[config.mk]
export PLATFORM = asap7
export DESIGN_NAME = uibi_arbiter
export DESIGN_NICKNAME = d
export VERILOG_FILES = /design/src/rtl/uibi_arbiter.sv
export SDC_FILE = /design/constraint.sdc
export NUM_CORES = 1
export LEC_CHECK = 0
export BUFFER_PORTS_ARGS = -buffer_cell BUFx2_ASAP7_75t_R
export CAP_MARGIN = 20
export CORE_AREA = 1 1 23.5 23.7
export CORNER = TC
export DETAILED_ROUTE_END_ITERATION = 6
export DIE_AREA = 0 0 24.5 24.7
export GPL_ROUTABILITY_DRIVEN = 0
export SLEW_MARGIN = 20
export SYNTH_ARGS = -nofsm -noshare
export SYNTH_HDL_FRONTEND = slang
export SYNTH_SLANG_ARGS = --single-unit
[constraint.sdc]
# times in ps, capacitances in fF
create_clock -name clk -period 410 [get_ports clk]
set_input_delay 82 -clock clk [delete_from_list [all_inputs] [get_ports clk]]
set_output_delay 82 -clock clk [all_outputs]
set_load 1 [all_outputs]
[src/rtl/uibi_arbiter.sv]
// Round-robin NMASTER-to-NSLAVE bus arbiter with slave timeout and invalid-slave error reporting.
// Latency: slave_req one cycle after request, master_ready with slave_ready; masters wait while another is served.
module uibi_arbiter #(
  parameter int XLEN        = 32,
  parameter int SLAVE_WIDTH = 2,
  parameter int NMASTER     = 3,
  parameter int NSLAVE      = 4,
  parameter int TIMEOUT     = 16
) (
  input  logic                                            clk,
  input  logic                                            rst_n,
  input  logic [NMASTER-1:0]                              master_req,
  input  logic [NMASTER-1:0]                              master_wen,
  input  logic [NMASTER*3-1:0]                            master_mode,
  input  logic [NMASTER*SLAVE_WIDTH-1:0]                  master_num,
  input  logic [NMASTER*(XLEN-SLAVE_WIDTH)-1:0]           master_addr,
  output logic [NMASTER*XLEN-1:0]                         master_dat_i,
  input  logic [NMASTER*XLEN-1:0]                         master_dat_o,
  output logic [NMASTER-1:0]                              master_ready,
  output logic [NSLAVE-1:0]                               slave_req,
  output logic [NSLAVE-1:0]                               slave_wen,
  output logic [NSLAVE*3-1:0]                             slave_mode,
  output logic [NSLAVE*(XLEN-SLAVE_WIDTH)-1:0]            slave_addr,
  output logic [NSLAVE*XLEN-1:0]                          slave_dat_i,
  input  logic [NSLAVE*XLEN-1:0]                          slave_dat_o,
  input  logic [NSLAVE-1:0]                               slave_ready,
  output logic                                            bus_err,
  output logic [((NMASTER > 1) ? $clog2(NMASTER) : 1)-1:0] err_master
);

  localparam int AW = XLEN - SLAVE_WIDTH;
  localparam int GW = (NMASTER > 1) ? $clog2(NMASTER) : 1;
  localparam int CW = $clog2(TIMEOUT + 1);

  typedef enum logic {IDLE, BUSY} state_t;

  state_t                 state, state_nxt;
  logic [GW-1:0]          g, g_nxt, ptr, ptr_nxt;
  logic [CW-1:0]          cnt, cnt_nxt;
  logic                   err_set, found, done;
  logic                   sel_valid, sel_ready;
  logic [SLAVE_WIDTH-1:0] sel_num;
  logic [XLEN-1:0]        sel_rdat;

  always_comb begin
    state_nxt    = state;
    g_nxt        = g;
    ptr_nxt      = ptr;
    cnt_nxt      = cnt;
    err_set      = 1'b0;
    found        = 1'b0;
    done         = 1'b0;
    sel_ready    = 1'b0;
    sel_rdat     = '0;
    slave_req    = '0;
    slave_wen    = '0;
    slave_mode   = '0;
    slave_addr   = '0;
    slave_dat_i  = '0;
    master_ready = '0;
    master_dat_i = '0;
    sel_num      = master_num[g*SLAVE_WIDTH +: SLAVE_WIDTH];
    sel_valid    = (32'(sel_num) < 32'(NSLAVE));

    if (state == BUSY) begin
      for (int s = 0; s < NSLAVE; s++) begin
        if (sel_valid && (32'(sel_num) == s)) begin
          slave_req[s]                = 1'b1;
          slave_wen[s]                = master_wen[g];
          slave_mode[s*3 +: 3]        = master_mode[g*3 +: 3];
          slave_addr[s*AW +: AW]      = master_addr[g*AW +: AW];
          slave_dat_i[s*XLEN +: XLEN] = master_dat_o[g*XLEN +: XLEN];
          sel_ready                   = slave_ready[s];
          sel_rdat                    = slave_dat_o[s*XLEN +: XLEN];
        end
      end
      // A ready in the last wait cycle still counts as a normal completion.
      done    = !sel_valid || sel_ready || (32'(cnt) == 32'(TIMEOUT - 1));
      err_set = done && !sel_ready;
      for (int m = 0; m < NMASTER; m++) begin
        if (32'(g) == m) begin
          master_ready[m]              = done;
          master_dat_i[m*XLEN +: XLEN] = sel_ready ? sel_rdat : '0;
        end
      end
      if (done) begin
        state_nxt = IDLE;
        ptr_nxt   = (32'(g) == 32'(NMASTER - 1)) ? '0 : g + 1'b1;
      end else begin
        cnt_nxt = cnt + 1'b1;
      end
    end else begin
      for (int i = 0; i < NMASTER; i++) begin
        if (!found && master_req[(32'(ptr) + i) % NMASTER]) begin
          found = 1'b1;
          g_nxt = GW'((32'(ptr) + i) % NMASTER);
        end
      end
      if (found) begin
        state_nxt = BUSY;
        cnt_nxt   = '0;
      end
    end
  end

  always_ff @(posedge clk or negedge rst_n) begin
    if (!rst_n) begin
      state      <= IDLE;
      g          <= '0;
      ptr        <= '0;
      cnt        <= '0;
      bus_err    <= 1'b0;
      err_master <= '0;
    end else begin
      state <= state_nxt;
      g     <= g_nxt;
      ptr   <= ptr_nxt;
      cnt   <= cnt_nxt;
      if (err_set) begin
        bus_err    <= 1'b1;
        err_master <= g;
      end
    end
  end

endmodule

==> results of run 1 <==
## worst max-delay path: stages (launching register included)
cell and delay (ps):
DFFASRHQNx1 64, BUFx3 29, AND2x2 21, AO21x1 27
AO22x2 35, AO221x2 43, BUFx6f 24, AND3x4 31
BUFx6f 26, AND2x4 19, BUFx6f 16
## final timing paths
| check | startpoint | endpoint | slack [ps] | cells past startpoint |
|---|---|---|---|---|
| setup reg to reg | g[1] | cnt[3] | 39 | 9 |
| hold / removal | rst_n | bus_err | 43 | 1 |
| hold reg to reg | bus_err | bus_err | 58 | 1 |
| min in group clk | bus_err | bus_err | 58 | 1 |
| setup / recovery | g[1] | master_dat_i[58] | -56 | 10 |
| max in group asynchronous | rst_n | ptr[1] | 348 | 1 |
## Yosys cell counts (2+ instances only)
cell         count  area, um^2
AND2x2         416        36.4
AO21x1          75        6.56
BUFx2           74        5.39
OA211x2         68        7.93
AO22x1          67        8.79
AOI21x1         67        7.81
AOI211x1        34        5.95
AND2x4          19        2.77
BUFx3           19        1.66
INVx1           15       0.656
DFFASRHQNx1     13        4.93
AND3x1           8       0.700
BUFx6f           8        1.17
NAND2x1          8       0.700
OA21x2           6       0.612
NOR2x1           4       0.350
OR2x2            4       0.350
OR3x1            4       0.350
AND3x4           3       0.612
AO221x1          3       0.437
AO221x2          2       0.321
AO32x1           2       0.233
AOI221x1         2       0.408
BUFx4f           2       0.233
OAI21x1          2       0.233
## kinds of logic after synthesis
kind of cell | Yosys count | share of synthesized area
AND/OR/NAND/NOR | 467 | 0.437
AO/OA/AOI/OAI | 331 | 0.411
buffers and inverters | 121 | 0.0985
flip-flops | 13 | 0.0509
XOR/XNOR | 1 | 0.00166
other | 1 | 0.000452
## stage by stage
stage	utilization	setup slack, ps	setup TNS, ps
5_1_grt	0.407	-61.0	-17373
3_5_place_dp	0.305	-25.1	-1694
3_3_place_gp	0.305	-25.6	-1443
6_report	0.407	-55.8	-14751
2_1_floorplan	-	27.0	0
4_1_cts	0.348	-51.3	-12287
## repair_timing
item / in CTS / in global routing
setup endpoints to repair: 365 / 367
cloned: 21 / 30
pin swaps: 33 / 32
resized for setup: 359 / 537
setup buffers: 27 / 36
## final cells by class
class	count	area share
inverters	16	0.00385
tie cells	13	0.00278
clock buffers	4	0.00292
flip-flops and latches	13	0.0241
multi-input cells	805	0.467
repair buffers	885	0.476
well taps	166	0.0236
## sequential cells by signal, indices dropped and copies added, names as in the netlist
| name | count |
|---|---|
| bus_err | 1 |
| cnt | 5 |
| err_master | 2 |
| g | 2 |
| ptr | 2 |
| state | 1 |
## power groups by stage
stage	logic, uW	clock network, uW	registers (uW)
2_1_floorplan	1450	0	58.4
3_3_place_gp	2100	0	61.0
3_5_place_dp	2110	0	61.4
4_1_cts	2600	41.0	58.8
5_1_grt	3470	42.3	60.0
6_report	3390	41.1	58.9
## routing by layer
| layer | up-vias | routed length (um) | global-route usage |
|---|---|---|---|
| M7 | - | 3 | 0 |
| M6 | 2 | 0 | 0 |
| M5 | 8 | 485 | 0.0434 |
| M4 | 439 | 1080 | 0.0659 |
| M3 | 1647 | 3080 | 0.222 |
| M2 | 7234 | 1960 | 0.205 |
| M1 | 4826 | - | - |
==> metrics, run 1 <==
# rows=83; CP required=around 330 ps; CTS buffer count=3; Vias/cell=between 7 and 8; post-layout power=3490 uW; Starting Density=0.192; crit-path max FO=7; Cell Area, Synth=96.8 um^2; internal power=about 2000 uW; DRC violation total after the first TritonRoute iteration=210; number of synthesized register bits=13; Comb power frac=0.971; CTS sink count=13; ANT nets after route=0; proportion of layout cells with a drive suffix above 1=0.831; first-pass GRT wire length=8050 um; Die W=24.5 um; CTS tree=done; endpoint type of the worst setup path=output port; failing checks=negative setup slack; post-route cell area=205 um^2; Top FF cell, synth=DFFASRHQNx1; htree depth=1; die area=a little over 600 um^2; Flop pwr share=0.017; asr flop ratio synth=1.00; Vias=approximately 14000; final wirelength=6620 um; most frequent cells in the layout=482 x BUFx2, 240 x BUFx6f, 219 x AND2x2; Die Ht=about 25 um; Sw Ratio=0.440; IO Count=between 700 and 800; DRC Markers=0; Inst Count DP=~1800; final critical-path share of the clock period=1.14; Ys Warns=1; Mapped Cells=934; Clock Latency Late Sink=44 ps; pin count of the biggest net entering global routing=65; Crit Path Category=reg -> out; Area growth syn-to-layout=111%; most common cell after layout, fill and taps aside=BUFx2; gr usage total=0.110; Seq/Total Area, Yosys=0.0509; global route overflow=0; maxcap violations=0; maximum buffer depth of the clock tree=2; Worst setup SP type=register; Worst Clk Skew=about 1.9 ps; P_sw=approximately 1500 uW; final setup vio count=roughly 370; total inserted antenna cells=0; post-DP HPWL=~4600 um; RSZ-0062 raised after global routing=yes; Max Clock Freq=roughly 2100 MHz; Leak=between 0.2 and 0.3 uW; routed length per instance=3.48 um; post-route insts no fill=about 1900; pwr/cell area=between 15000 and 20000 nW/um^2; area post-placement=roughly 150 um^2; peak supply drop=between 6 and 7 mV; area taken by multi-input logic gates=~96 um^2; Post-CTS Hold Buffers=0; fin nets=2078; clk root buf=BUFx8; crit path DAT=approximately 380 ps; status=complete, but fails checks; Slew HR=0.494; Core ar.=503 um^2; Avg Inst Size Synth=around 0.10 um^2; Clk pwr share=0.012; slew at the pin closest to its max-slew limit=roughly 160 ps; WHS=approximately 43 ps; fillers=approximately 2100; number of global-route vias before repair=around 12000; drt pass-1 iters=4; CTS clk-pin slew, worst paths=~12 ps; Final Max Tran Viols=0; Worst Hold Class=in -> async; synth unique cells=34; Port Buffers=710; worst setup slack after layout=-55.8 ps; Final Critical Period=466 ps; Register Area=4.93 um^2; final hold vios=0
Power figures use the tool's default switching activity.
==> run 2, diff against run 1 <==
==> constraint.sdc (replaced) <==
# times in ps, capacitances in fF
create_clock -name clk -period 410 [get_ports clk]
set_input_delay 82 -clock clk [delete_from_list [all_inputs] [get_ports clk]]
set_output_delay 82 -clock clk [all_outputs]
set_load 5 [all_outputs]
==> run 2 against run 1 <==
The flow still finishes with violations (negative setup slack). Largest power group unchanged. Critical endpoint is now slave_addr[17]. Non-clock buffer count shrank 81. Maximum frequency shrank 1.5%. Combinational power shrank 12%. Core utilization shrank 6.4 points. Clock skew shrank 0.51 ps.
==> metrics, run 2 (synthesis gave the netlist of run 1 again) <==
global route overflow=0 (unchanged); pin count of the biggest net entering global routing=65 (unchanged); Slew HR=0.484 (was 0.494); Worst path depth=9 (was 10); peak supply drop=6.06 mV (was 6.08 mV); proportion of layout cells with a drive suffix above 1=0.832 (was 0.831); most frequent cells in the layout=566 x BUFx2, 348 x AND2x2, 107 x BUFx6f (was 482 x BUFx2, 240 x BUFx6f, 219 x AND2x2); final critical-path share of the clock period=1.15 (was 1.14); worst setup slack after layout=-62.9 ps (was -55.8 ps); CP Buf/Inv Count=5 (was 4); failing checks=negative setup slack (unchanged); CP cell instances=BUFx6f, BUFx3, BUFx6f, BUFx16f, AND2x4, AO21x1, AO22x2, AND2x2, BUFx2 (was BUFx3, AND2x2, AO21x1, AO22x2, AO221x2, BUFx6f, AND3x4, BUFx6f, AND2x4, BUFx6f); R2R Path Start=g[1] (unchanged); Post-CTS Hold Buffers=0 (unchanged); ANT nets after route=0 (unchanged); Die Ht=24.7 um (unchanged); CTS sink count=13 (unchanged); DRC Markers=0 (unchanged); clk root buf=BUFx8 (unchanged); CTS clk-pin slew, worst paths=12 ps (about the same); Max Clock Freq=2110 MHz (was 2150 MHz); crit path DAT=391 ps (was 384 ps); Critical path origin=g[1] (unchanged); total inserted antenna cells=0 (unchanged); most used cell, CP=BUFx6f (unchanged); Area growth syn-to-layout=78.2% (was 111%); area taken by multi-input logic gates=87.2 um^2 (was 95.6 um^2); Worst Clk Skew=1.40 ps (was 1.91 ps); Biggest register=cnt (unchanged); first-pass GRT wire length=7660 um (was 8050 um); Die W=24.5 um (unchanged); final hold vios=0 (unchanged); Final Max Tran Viols=0 (unchanged); Starting Density=0.192 (unchanged); gr usage total=0.103 (was 0.110); final wirelength=5690 um (was 6620 um); pwr/cell area=17900 nW/um^2 (was 17000 nW/um^2); Reg2Reg Depth=9 (unchanged); Slowest-stage cell, CP=DFFASRHQNx1 (unchanged); Port Buffers=710 (unchanged); Sum Neg Setup Slack=-13789 ps (was -14751 ps); Vias/cell=7.10 (was 7.44); fin nets=1991 (was 2078); max reg flops=5 (unchanged); status=complete, but fails checks (unchanged); RSZ-0062 raised after global routing=yes (unchanged); fillers=2361 (was 2093); Register Area=4.93 um^2 (unchanged); die area=605 um^2 (unchanged); Worst Hold Class=in -> async (unchanged); Worst setup SP type=register (unchanged); IO Count=711 (unchanged); most common cell after layout, fill and taps aside=BUFx2 (unchanged); CP required=328 ps (about the same); Crit Path Category=reg -> out (unchanged); drt pass-1 iters=4 (unchanged); crit-path max FO=30 (was 7); htree depth=1 (unchanged); CP delay by family, top=buffers and inverters (was compound AO/OA/AOI/OAI gates); slew at the pin closest to its max-slew limit=165 ps (was 162 ps); routed length per instance=3.14 um (was 3.48 um); FF-to-FF End=cnt[3] (unchanged); Core ar.=503 um^2 (unchanged); # rows=83 (unchanged); endpoint type of the worst setup path=output port (unchanged); CTS buffer count=3 (unchanged); Clock Latency Late Sink=43 ps (was 44 ps); DRC violation total after the first TritonRoute iteration=270 (was 210); Leak=0.215 uW (was 0.290 uW); Vias=12900 (was 14200); maximum buffer depth of the clock tree=2 (unchanged); post-DP HPWL=4560 um (was 4600 um); final setup vio count=367 (was 366); CTS tree=done (unchanged); Final Critical Period=473 ps (was 466 ps); r2r setup slk=53 ps (was 39 ps); max incr delay on CP=59 ps (was 64 ps); number of global-route vias before repair=12200 (was 12500); maxcap violations=0 (unchanged); CP Capture Point=slave_addr[17] (was master_dat_i[58]); Core Util, Final=0.343 (was 0.407)
[run 2: changes by cell type in the layout (fill, tap and decap cells not counted), moves of 47 or more]
cell	delta
AND2x4	-129
AND2x2	+129
BUFx2	+84
BUFx12f	-47
BUFx6f	-133
[run 2: worst min path at each step]
stage            start       to  slack, ps  cells after the start
3_5_place_dp   bus_err  bus_err         57                      1
3_3_place_gp   bus_err  bus_err         56                      1
2_1_floorplan  bus_err  bus_err         54                      1
6_report         rst_n     g[1]         44                      1
4_1_cts          rst_n  bus_err         45                      1
5_1_grt          rst_n     g[1]         44                      1
[run 2: power breakdown]
part	total [uW]	internal [uW]	switching [uW]	leakage (uW)
logic	2990	1330	1660	0.212
clock network	40.9	27.2	13.7	0.000784
registers	58.8	48.5	10.3	0.00223
total	3090	1400	1690	0.215
[run 2: metrics by stage]
step / hold WS (ps) / worst slack (ps) / cells / total power, uW / area, um^2
after CTS: 45.0 / -49.6 / 1809 / 2920 / 165
final: 43.8 / -62.9 / 1815 / 3090 / 173
after global placement: 56.1 / -25.8 / 1789 / 2610 / 153
after floorplan: 53.9 / 19.0 / 946 / 1950 / 97.4
after detailed placement: 56.5 / -24.7 / 1789 / 2620 / 153
after global routing: 44.2 / -64.1 / 1815 / 3180 / 173
[run 2: final cells by class]
class                      instances  share of cell area
clock buffer                       4             0.00346
inverter                          16             0.00422
multi-input combinational        799               0.505
sequential                        13              0.0286
tap                              166              0.0280
tie                               13             0.00330
timing repair buffer             804               0.427
[run 2: worst register-to-register path: stages, from the launching register on]
cell and delay (ps):
DFFASRHQNx1 59, BUFx6f 26, AND2x4 20, AO21x1 26
AO22x2 33, BUFx3 31, BUFx3 36, AOI211x1 41
OA21x2 37, AO33x2 31
[run 2: timing repair]
item                                    4_1_cts  5_1_grt
gates cloned                                  7        6
pin swaps                                    32       44
hold endpoints to repair                      0        0
setup buffers                                 9        0
resized for setup                           271      239
endpoints found under the setup margin      366      367
[run 2: routing by layer]
layer	routed length, um	share of wire	GRT usage	vias to the layer above
M7	0	0	0	-
M2	1810	0.32	0.203	6523
M3	2560	0.45	0.206	1354
M6	0	0	0	0
M1	-	-	-	4638
M4	960	0.17	0.0620	372
M5	358	0.063	0.0360	2
